`src/rtl/lcd_pkg.sv`:
```
// rtl/lcd_pkg.sv - shared LCD colour, pattern and geometry definitions
package lcd_pkg;

  localparam int H_RES_DEF = 320;
  localparam int V_RES_DEF = 240;

  localparam logic [15:0] RGB_RED   = 16'hF800;
  localparam logic [15:0] RGB_GREEN = 16'h07E0;
  localparam logic [15:0] RGB_BLUE  = 16'h001F;
  localparam logic [15:0] RGB_BLACK = 16'h0000;

  localparam logic [1:0] PAT_GRID   = 2'd0;
  localparam logic [1:0] PAT_BARS   = 2'd1;
  localparam logic [1:0] PAT_GRAD   = 2'd2;
  localparam logic [1:0] PAT_SCROLL = 2'd3;

  typedef enum logic [1:0] {
    ST_IDLE    = 2'd0,
    ST_WAIT_TE = 2'd1,
    ST_STREAM  = 2'd2
  } src_state_t;

endpackage

```
`src/rtl/lcd_te_sync.sv`:
```
// rtl/lcd_te_sync.sv - tearing-effect synchronizer with one-cycle rising-edge pulse
module lcd_te_sync #(
  parameter int SYNC_STAGES = 2
) (
  input  logic i_clk,
  input  logic i_reset,
  input  logic i_fmark,
  output logic o_te_pulse
);

  logic [SYNC_STAGES-1:0] r_sync;
  logic                   r_prev;

  always_ff @(posedge i_clk) begin
    if (i_reset) begin
      r_sync <= '0;
      r_prev <= 1'b0;
    end else begin
      r_sync <= {r_sync[SYNC_STAGES-2:0], i_fmark};
      r_prev <= r_sync[SYNC_STAGES-1];
    end
  end

  assign o_te_pulse = r_sync[SYNC_STAGES-1] & ~r_prev;

endmodule

```
`src/rtl/lcd_pixel_source.sv`:
```
// rtl/lcd_pixel_source.sv - TE-synced RGB565 test-pattern frame source for the 8080 write engine
module lcd_pixel_source
  import lcd_pkg::*;
#(
  parameter int H_RES       = H_RES_DEF,
  parameter int V_RES       = V_RES_DEF,
  parameter int BORDER      = 16,
  parameter int SYNC_STAGES = 2
) (
  input  logic        i_clk,
  input  logic        i_reset,
  input  logic        i_init_done,
  input  logic        i_lcd_fmark,
  input  logic [1:0]  i_pattern,
  input  logic        i_pix_ready,
  output logic [15:0] o_pix_data,
  output logic        o_pix_valid,
  output logic        o_pix_sof,
  output logic        o_pix_last,
  output logic [7:0]  o_frame_count,
  output logic        o_te_missed
);

  src_state_t  r_state, w_state_nx;
  logic [8:0]  r_x, w_nx;
  logic [7:0]  r_y, w_ny;
  logic [1:0]  r_pat;
  logic [15:0] r_data;
  logic        r_valid, r_sof, r_last, r_te_missed;
  logic [7:0]  r_fc;
  logic        w_te, w_xfer, w_start, w_adv, w_end, w_nlast;

  function automatic logic [15:0] pix_f(input logic [1:0] pat, input logic [8:0] x,
                                        input logic [7:0] y, input logic [7:0] fc);
    logic [8:0]  gx;
    logic [2:0]  bar;
    logic [15:0] f;
    // scroll pattern shifts only the grid columns; the red band is row based
    gx  = (pat == PAT_SCROLL) ? 9'((10'(x) + 10'(fc)) % 10'(H_RES)) : x;
    bar = 3'((12'(x) * 12'd8) / 12'(H_RES));
    case (pat)
      PAT_BARS: f = {{5{bar[2]}}, {6{bar[1]}}, {5{bar[0]}}};
      PAT_GRAD: f = {x[8:4], y[7:2], ~x[8:4]};
      default: begin
        if (32'(y) < 32'(BORDER))  f = RGB_RED;
        else if (y[3:0] == 4'd0)   f = RGB_BLUE;
        else if (gx[3:0] == 4'd0)  f = RGB_GREEN;
        else                       f = RGB_BLACK;
      end
    endcase
    return f;
  endfunction

  lcd_te_sync #(.SYNC_STAGES(SYNC_STAGES)) u_te_sync (
    .i_clk      (i_clk),
    .i_reset    (i_reset),
    .i_fmark    (i_lcd_fmark),
    .o_te_pulse (w_te)
  );

  assign w_xfer  = r_valid & i_pix_ready;
  assign w_nx    = (r_x == 9'(H_RES - 1)) ? 9'd0 : r_x + 9'd1;
  assign w_ny    = (r_x == 9'(H_RES - 1)) ? r_y + 8'd1 : r_y;
  assign w_nlast = (w_nx == 9'(H_RES - 1)) && (w_ny == 8'(V_RES - 1));

  always_ff @(posedge i_clk) begin
    if (i_reset) r_state <= ST_IDLE;
    else         r_state <= w_state_nx;
  end

  always_comb begin
    w_state_nx = r_state;
    w_start    = 1'b0;
    w_adv      = 1'b0;
    w_end      = 1'b0;
    case (r_state)
      ST_IDLE:    if (i_init_done) w_state_nx = ST_WAIT_TE;
      ST_WAIT_TE: if (w_te) begin
        w_start    = 1'b1;
        w_state_nx = ST_STREAM;
      end
      ST_STREAM:  if (w_xfer) begin
        if (r_last) begin
          w_end      = 1'b1;
          w_state_nx = ST_WAIT_TE;
        end else begin
          w_adv = 1'b1;
        end
      end
      default:    w_state_nx = ST_IDLE;
    endcase
  end

  always_ff @(posedge i_clk) begin
    if (i_reset) begin
      r_x         <= '0;
      r_y         <= '0;
      r_pat       <= '0;
      r_data      <= '0;
      r_valid     <= 1'b0;
      r_sof       <= 1'b0;
      r_last      <= 1'b0;
      r_fc        <= '0;
      r_te_missed <= 1'b0;
    end else begin
      if (w_te && r_state == ST_STREAM) r_te_missed <= 1'b1;
      if (w_start) begin
        r_pat   <= i_pattern;
        r_x     <= '0;
        r_y     <= '0;
        r_data  <= pix_f(i_pattern, 9'd0, 8'd0, r_fc);
        r_valid <= 1'b1;
        r_sof   <= 1'b1;
        r_last  <= 1'b0;
      end else if (w_end) begin
        r_valid <= 1'b0;
        r_sof   <= 1'b0;
        r_last  <= 1'b0;
        r_fc    <= r_fc + 8'd1;
      end else if (w_adv) begin
        r_x    <= w_nx;
        r_y    <= w_ny;
        r_data <= pix_f(r_pat, w_nx, w_ny, r_fc);
        r_sof  <= 1'b0;
        r_last <= w_nlast;
      end
    end
  end

  assign o_pix_data    = r_data;
  assign o_pix_valid   = r_valid;
  assign o_pix_sof     = r_sof;
  assign o_pix_last    = r_last;
  assign o_frame_count = r_fc;
  assign o_te_missed   = r_te_missed;

endmodule
```
`config.mk`:
```
export PLATFORM = ihp-sg13g2
export DESIGN_NAME = lcd_pixel_source
export DESIGN_NICKNAME = d
export VERILOG_FILES = /design/src/rtl/lcd_pkg.sv /design/src/rtl/lcd_te_sync.sv /design/src/rtl/lcd_pixel_source.sv
export SDC_FILE = /design/constraint.sdc
export NUM_CORES = 1
export LEC_CHECK = 0
export ABC_AREA = 1
export BUFFER_PORTS_ARGS = -buffer_cell sg13g2_buf_2
export CORE_MARGIN = 25
export CORE_UTILIZATION = 34
export DETAILED_ROUTE_END_ITERATION = 7
export PLACE_DENSITY_LB_ADDON = 0.05
export SYNTH_ARGS = -nofsm -noshare
export SYNTH_HDL_FRONTEND = slang
export SYNTH_SLANG_ARGS = --single-unit
```
`constraint.sdc`:
```
create_clock -name i_clk -period 1.9 [get_ports i_clk]
set_input_delay 0.19 -clock i_clk [delete_from_list [all_inputs] [get_ports i_clk]]
set_output_delay 0.19 -clock i_clk [all_outputs]
set_load 0.01 [all_outputs]
```
=== After elaboration in Yosys (flattened, before gate mapping) ===
Cells that the tools add are included.

* Reductions and logical operators: 14
* Equal/unequal tests: 15
* Bitwise gates (word level): 6
* Multiplexer cells: 29
* Divide/modulo/power cells: 2
* Magnitude comparators: 1
* $add $sub $neg: 4

{| class="wikitable"
|+ Operators with widths
! operator !! number
|-
| 16-bit two-way mux || 4
|-
| 16-bit case mux with 2 select lines || 2
|-
| 11-bit two-way mux || 2
|-
| 9-bit equality test (second input constant) || 2
|-
| 8-bit by 1-bit adder with 8-bit output (second input constant) || 2
|-
| 1-bit two-way mux || 13
|-
| 12-bit by 9-bit divider with 12-bit output (second input constant) || 1
|-
| 9-bit by 8-bit adder with 10-bit output || 1
|-
| 10-bit by 9-bit remainder unit with 10-bit output (second input constant) || 1
|-
| 2-bit != test (second input constant) || 5
|-
| 9-bit by 1-bit adder with 9-bit output (second input constant) || 1
|-
| 9-bit two-way mux || 1
|-
| 2-bit equality test (second input constant) || 4
|-
| 8-bit equality test (second input constant) || 1
|-
| 4-bit zero test || 2
|-
| 8-bit by 5-bit less-than comparator with 1-bit output (second input constant) || 1
|-
| 2-bit two-way mux || 4
|-
| 8-bit two-way mux || 1
|-
| 2-bit by 1-bit equality test with 1-bit output (second input constant) || 3
|-
| 2-bit case mux with 3 select lines || 1
|-
| 2-bit AND reduction || 3
|-
| 5-bit inverter || 1
|-
| 4-bit two-way mux || 1
|-
| 4-bit AND reduction || 1
|-
| other kinds (8) || 13
|}

* Input bits: 7
* Bits in registers: 52
* Word-level logic and storage cells: 83
* Output and inout port bits: 28

=== Depth between registers and ports, before layout ===
Gate-level depths: netlist of the first run.

* Word-level depth: 13
* Mapped depth: 21

=== Hierarchy ===
Synthesis of the first run repeated with hierarchy kept, for this count alone.

* Cell total of the unflattened synthesis: 387
* Area, all modules: 5374.2 sq um

{| class="wikitable"
|+ Modules (own cells, without submodules)
! module !! instances !! cells each !! area an instance (sq um)
|-
| lcd_pixel_source || 1 || 376 || 5151.0
|-
| lcd_te_sync || 1 || 11 || 223.2
|}

=== Worst setup path before layout of the first run ===
No wires, ideal clock.

* Kind: reg2reg
* Start: reg r_x[0]
* End: reg r_data[14] (netlist: o_pix_data[14])
* Stages on the path, launching flop included: 16
* Data required time: 1.774 ns
* Setup slack: 0.001 ns
* Period minus slack after synthesis: 1.899 ns
* Path buffers: 0
* Arrival time: 1.774 ns
* Path through: dfrbpq_1 -> nand2_2 -> nor3_2 -> nand3_1 -> nor4_2 -> nand2_2 -> nor2b_2 -> nand2b_2 -> nand2b_2 -> nand2b_2 -> xnor2_1 -> nor3_2 -> nand3_1 -> nand3_1 -> nand2_1 -> a21oi_2

* Cells in the longest elaborated chain, start to end: 8
* Elaborated cells between the ends (all ways): 11

{| class="wikitable"
|+ RTL lines
! item !! RTL line !! text
|-
| start, declared || lcd_pixel_source.sv:25 || <nowiki>logic [8:0] r_x, w_nx;</nowiki>
|-
| start signal, assigned || lcd_pixel_source.sv:121 || <nowiki>r_x <= w_nx;</nowiki>
|-
| parallel branches: the longest is 4 deep, another holds 12-bit by 9-bit divider with 12-bit output || n/a ||
|-
| 16-bit case mux with 2 select lines * || lcd_pixel_source.sv:41 || <nowiki>case (pat)</nowiki>
|-
| 16-bit two-way mux * || lcd_pixel_source.sv:120 || <nowiki>end else if (w_adv) begin</nowiki>
|-
| 16-bit two-way mux * || lcd_pixel_source.sv:115 || <nowiki>end else if (w_end) begin</nowiki>
|-
| 16-bit two-way mux * || lcd_pixel_source.sv:107 || <nowiki>if (w_start) begin</nowiki>
|-
| end signal, assigned || lcd_pixel_source.sv:111 || <nowiki>r_data <= pix_f(i_pattern, 9'd0, 8'd0, r_fc);</nowiki>
|-
| end signal, assigned || lcd_pixel_source.sv:123 || <nowiki>r_data <= pix_f(r_pat, w_nx, w_ny, r_fc);</nowiki>
|-
| end, declared || lcd_pixel_source.sv:28 || <nowiki>logic [15:0] r_data;</nowiki>
|}

Mark *: on every way between the ends. The select of a mux whose other input is x is not followed.
A chain may end at the register's enable or synchronous reset.

=== Worst setup path in the final report of the first run ===
* Start: reg r_x[0]
* End: reg r_data[3] (netlist: o_pix_data[3])

* Cells in the longest elaborated chain, start to end: 9
* Elaborated cells between the ends (all ways): 14

{| class="wikitable"
|+ RTL lines
! item !! RTL line
|-
| parallel branches: the longest is 5 deep, another holds 12-bit by 9-bit divider with 12-bit output || n/a
|-
| 16-bit case mux with 2 select lines * || lcd_pixel_source.sv:41
|-
| 16-bit two-way mux * || lcd_pixel_source.sv:120
|-
| 16-bit two-way mux * || lcd_pixel_source.sv:115
|-
| 16-bit two-way mux * || lcd_pixel_source.sv:107
|}

Marked as above.

==> results of run 1 <==
-- Yosys cell counts (4+ instances only) --
cell type	instances	area, um2
xnor2_1	10	145.2
a21oi_2	5	72.58
nand2_2	4	43.55
nor2_1	23	166.9
dfrbpq_1	52	2547
inv_1	45	244.9
a21oi_1	52	471.7
nor2b_1	16	145.2
nor3_1	15	136.1
nand4_1	6	65.32
buf_1	9	65.32
nand3_1	25	226.8
nand2_1	65	471.7
nand2b_1	6	54.43
o21ai_1	27	244.9
-- metrics by stage --
| stage | setup WS, ns | TNS (ns) | cells |
|---|---|---|---|
| floorplan | 0.0006691 | 0 | 432 |
| global placement | 0.02087 | 0 | 496 |
| detailed placement | -0.03528 | -0.04928 | 496 |
| CTS | 0.002299 | 0 | 520 |
| global route | -0.2758 | -3.179 | 535 |
| finish | -0.09097 | -0.4104 | 535 |
-- power by group --
part	switching, mW	internal [mW]
Clock	0.254	0.181
Sequential	0.00644	1.49
Combinational	0.0546	0.0250
-- worst paths after layout --
check                        end           startpoint  cells after the start
max                o_pix_data[3]               r_x[0]                     19
min          u_te_sync.r_sync[0]          i_lcd_fmark                      2
max reg2reg        o_pix_data[3]               r_x[0]                     19
min reg2reg  u_te_sync.r_sync[1]  u_te_sync.r_sync[0]                      1
-- placed cells by master, fill, tap and decap left out, drive strengths merged --
master,instances
xnor2,10
tiehi,52
nor4,2
a21oi,57
nand2b,9
nand3b,1
xor2,3
nor3,18
and2,2
nor2,23
or2,1
nor2b,18
o21ai,27
buf,110
nand3,25
a22oi,1
dfrbpq,52
nand2,69
nand4,6
inv,49
-- flip-flops by register name, indices dropped and copies added, names as in the netlist --
| signal | cells |
|---|---|
| o_pix_valid | 1 |
| u_te_sync.r_prev | 1 |
| r_pat | 2 |
| r_y | 8 |
| r_state | 2 |
| o_te_missed | 1 |
| u_te_sync.r_sync | 2 |
| o_frame_count | 8 |
| r_x | 9 |
| o_pix_data | 16 |
| o_pix_last | 1 |
| o_pix_sof | 1 |
-- cells by family after synthesis --
kind of cell    count (synthesis)  share of synthesized area
other cells                     1                   0.001351
flops                          52                     0.4742
simple gates                  174                     0.2793
buf+inv                        56                    0.06113
compound gates                 85                     0.1489
xor+xnor                       13                    0.03512
-- area by class of cell --
type                    instances  area share
inverters                      45     0.03664
clock inverters                 4    0.003233
multi-input cells             272      0.3847
clock buffers                   9     0.01940
flip-flops and latches         52      0.3790
tie cells                      52     0.05603
repair buffers                101      0.1210
-- layer usage --
layer   wire, um  track usage
Metal2      5595       0.1102
Metal3      5040      0.08215
Metal4       184            0
Metal5         0            0
-- critical path, delay by kind of cell, from the launching register on --
| kind | cells | cell delay, ns |
|---|---|---|
| flops | 1 | 0.21 |
| buf+inv | 2 | 0.23 |
| simple gates | 17 | 1.43 |
-- what timing repair did --
| item | CTS | global route |
|---|---|---|
| pin swaps | 3 | 15 |
| gates resized for setup | 4 | 29 |
| setup buffers | 11 | 16 |
| endpoints found under the setup margin | 10 | 18 |
==> out/qor.csv, run 1 <==
metric,value,unit
cts.sinks,52,
hold_class,in2reg,
max_slew_margin,0.8213,
final_util,0.4462,
portBuffers,34,
finalSetupViolations,9,
multi_input_area,0.002591,mm2
rows,32,
drc_errors,0,
die_area,0.03087,mm2
crit_arrival,2.12,ns
hold_slack,0.1092,ns
grt_remaining_overflow,0,
grt_pass1_vias,2843,
wl_per_cell,20.22,um
avgSynthCellArea,14.10,um2
fmax,502.3,MHz
wl,10820,um
slew_violations,0,
vias,2789,
nets,540,
total_power,2.016,mW
endpoint_kind,register,
die_h,175.7,um
yosysSeqAreaShare,0.4742,
ys_types,27,
cts_made_buffers,9,
clk_latency,0.24,ns
placed_cell_area,0.006274,mm2
synth_seq_cells,52,
worst_pin_slew,0.4480,ns
maxCapViolations,0,
dp_hpwl,8450,um
fin_crit,1.991,ns
dr.pass1.iters,4,
leakage,538.0,nW
ant_nets,0,
clock_path_buffers,2,
regArea,0.002553,mm2
track_usage,0.04737,
fanout_violations,0,
syn2layout_area_growth,25.36,%
antenna_cells,0,
core-area,0.01510,mm2
rsz0062_at_grt,true,
crit_chain,nand3_1 -> nor3_2 -> nand4_1 -> buf_1 -> nand2_2 -> nand3_1 -> nand2_1 -> nand3_1 -> buf_1 -> nand3_1 -> nand2_2 -> nand2_2 -> nand2_2 -> nand2_1 -> nand2_1 -> nand2_1 -> nand2_2 -> nor2b_1 -> nor2b_1,
startpoint_type,register,
netlist_instances,381,
via_per_inst,5.213,
taps,0,
p_per_area,299.3,mW/mm2
cts_tree,built,
drt_iter0_markers,107,
grt_first_pass_wirelength,16770,um
grt_antenna_before_repair,0,
layout_setup_ws,-0.09097,ns
critPathMaxFanout,5,
root_buffer,buf_4,
routabilityCongestion,0.4924,
skew,0.01207,ns
io_pins,35,
irDropWorstVdd,3.347,mV
critical-path-max-stage-delay,0.21,ns
die_w,175.7,um
cpMaxStageDelayCell,dfrbpq_2,
grt_max_degree,9,
synth-main-ff-cell,dfrbpq_1,
fillers,985,
violations,negative setup slack,
cts_htree_levels,3,
ctsHoldBuffers,0,
drive_gt1_frac,0.1813,
synth_warnings,1,
period_share,1.048,
required,2.03,ns
initial_core_util,0.3559,
hold_viol_final,0,
rrSetupSlack,-0.09,ns
path_clk_slew,0.06,ns
status,"complete, but fails checks",
crit_path_frequent_cell,nand2_2,
synth_area,0.005372,mm2
critPathKind,reg2reg,
final_cell_area,0.006735,mm2
Note: power is estimated with default switching activity, not from simulation.
==> run 2, diff against run 1 <==
Settings changed: CELL_PAD_IN_SITES_DETAIL_PLACEMENT set to 1, CELL_PAD_IN_SITES_GLOBAL_PLACEMENT set to 1.
==> out/qor.csv, run 2 (same netlist as run 1, synthesis figures left out) <==
metric,value,unit,change
status,"complete, but fails checks",,
violations,negative setup slack,,
antenna_cells,0,,unchanged
track_usage,0.05301,,+0.005637
cts.sinks,52,,unchanged
die_area,0.03087,mm2,unchanged
max_slew_margin,0.8018,,-0.01950
cts_tree,built,,
fanout_violations,0,,unchanged
endpoint_kind,register,,
grt_remaining_overflow,0,,unchanged
nets,548,,+1.5%
fmax,516.4,MHz,+2.8%
ant_nets,0,,unchanged
wl_per_cell,21.79,um,+7.7%
total_power,2.026,mW,+0.51%
drive_gt1_frac,0.1639,,-0.01740
io_pins,35,,unchanged
irDropWorstVdd,10.15,mV,+200%
drc_errors,0,,unchanged
root_buffer,buf_4,,
metal4WireLength,44,um,-76%
r2r_cells,18,,-1
required,2.02,ns,about the same
drt_iter0_markers,95,,-11%
p_per_area,300.0,mW/mm2,+0.21%
dp_hpwl,9335,um,+10%
skew,0.01595,ns,+0.003880 ns
path_clk_slew,0.05,ns,about the same
leakage,489.3,nW,-9.0%
hold_path_startpoint,i_lcd_fmark,,
multi_input_area,0.002555,mm2,-1.4%
hold_class,in2reg,,
die_h,175.7,um,unchanged
pwr-share-seq,0.741,,-0.003
die_w,175.7,um,unchanged
core-area,0.01510,mm2,unchanged
critPathMaxFanout,5,,unchanged
cts_made_buffers,9,,unchanged
slew_violations,0,,unchanged
rr_startpoint,r_x[1],,
startpoint_type,register,,
grt_max_degree,9,,unchanged
clk_latency,0.25,ns,about the same
finalSetupViolations,13,,+4
vias,2847,,+2.1%
critPathKind,reg2reg,,
hold_viol_final,0,,unchanged
dr.pass1.iters,4,,unchanged
p_int,1.701,mW,about the same
grt_pass1_vias,3029,,+6.5%
hold_depth,2,,unchanged
regArea,0.002553,mm2,unchanged
ctsHoldBuffers,0,,unchanged
rrSetupSlack,-0.04,ns,+0.05 ns
clock_path_buffers,2,,unchanged
r2r_end,o_pix_data[3],,
worst_pin_slew,0.4969,ns,+0.04890 ns
largest_register_ffs,16,,unchanged
fin_crit,1.936,ns,-0.05462 ns
grt_first_pass_wirelength,19040,um,+14%
layout_setup_ws,-0.03635,ns,+0.05462 ns
combPwrFrac,0.040,,about the same
wl,11830,um,+9.3%
routabilityCongestion,0.4873,,-1.0%
crit_arrival,2.06,ns,-0.06 ns
maxCapViolations,0,,unchanged
swShare,0.1601,,+0.003983
crit_path_end,o_pix_data[3],,
post-place-ws,-0.07483,ns,-0.03955 ns
rsz0062_at_grt,true,,
crit_start,r_x[1],,
portBuffers,34,,unchanged
period_share,1.019,,-0.02875
drt-metal2-wl,6319,um,+13%
via_per_inst,5.243,,+0.58%
rows,32,,unchanged
setup_tns,-0.2424,ns,+0.1680 ns
final_common_cell,buf_1,,
cts_htree_levels,3,,unchanged
p_clk_frac,0.219,,+0.003
taps,0,,unchanged
syn2layout_area_growth,25.73,%,
p_sw,0.3243,mW,+3.1%
fillers,1121,,+14%
wl_metal3,5465,um,+8.4%
initial_core_util,0.3559,,unchanged
final_cell_mix,"68 x buf_1, 56 x nand2_1, 52 x a21oi_1, 52 x tiehi, 49 x dfrbpq_1",,
grt_antenna_before_repair,0,,unchanged
run 2: changes by cell type in the layout (fill, tap and decap cells not counted):
| cell | previous run | this run |
|---|---|---|
| buf_1 | 59 | 68 |
| nand2_1 | 51 | 56 |
| nor3_2 | 6 | 4 |
| a21oi_2 | 7 | 5 |
| nor2_2 | 1 | 2 |
| nand2_2 | 18 | 13 |
| nor2_1 | 22 | 21 |
| nor2b_2 | 6 | 7 |
| nor3_1 | 12 | 14 |
| buf_2 | 41 | 40 |
| nor2b_1 | 12 | 11 |
| a21oi_1 | 50 | 52 |
run 2: worst min-delay path by stage:
| stage | slack [ns] | endpoint |
|---|---|---|
| 2_1_floorplan | 0.25 | u_te_sync.r_sync[1] |
| 3_3_place_gp | 0.25 | u_te_sync.r_sync[1] |
| 3_5_place_dp | 0.26 | u_te_sync.r_sync[1] |
| 4_1_cts | 0.1 | u_te_sync.r_sync[0] |
| 5_1_grt | 0.08 | u_te_sync.r_sync[0] |
| 6_report | 0.11 | u_te_sync.r_sync[0] |
run 2: per-layer routing:
layer | global-route usage | part of all wire
Metal5 | 0 | 0
Metal4 | 0 | 0.0037
Metal3 | 0.08977 | 0.46
Metal2 | 0.1260 | 0.53
run 2: power by group through the flow:
stage	sequential [mW]	clock [mW]	combinational, mW
floorplan	1.52	0	0.0500
global placement	1.52	0	0.0782
detailed placement	1.52	0	0.0790
CTS	1.50	0.466	0.0801
global route	1.50	0.512	0.0954
finish	1.50	0.444	0.0815
run 2: final cells by class:
type	instances	area share
timing repair buffer	109	0.1289
sequential	52	0.3779
tie	52	0.05587
clock buffer	9	0.01934
clock inverter	4	0.003223
multi-input combinational	272	0.3782
inverter	45	0.03653
run 2: critical path, cell delays in order, from the launching register on:
cell,delay (ns)
dfrbpq_2,0.21
nand2_2,0.06
nor3_2,0.13
nand3_1,0.13
buf_2,0.12
xor2_1,0.17
buf_1,0.12
nand3_1,0.10
nand2_1,0.07
nand3_1,0.14
buf_1,0.10
buf_1,0.06
a22oi_1,0.10
nand2_2,0.06
nand2_2,0.04
nand2_2,0.05
nand2_2,0.08
nor2b_1,0.05
nor2b_1,0.05
run 2: what timing repair did:
item	in CTS	in global routing
gates resized for setup	10	15
setup buffers	19	10
pin swaps	6	9
endpoints found under the setup margin	17	20
run 2: through the flow:
stage | utilization | cells | area (um2) | hold WS [ns]
floorplan | - | 432 | 5743 | 0.2464
global placement | 0.4184 | 502 | 6316 | 0.2484
detailed placement | 0.4184 | 502 | 6316 | 0.2577
CTS | 0.4395 | 534 | 6635 | 0.09694
global route | 0.4475 | 543 | 6755 | 0.07769
finish | 0.4475 | 543 | 6755 | 0.1098
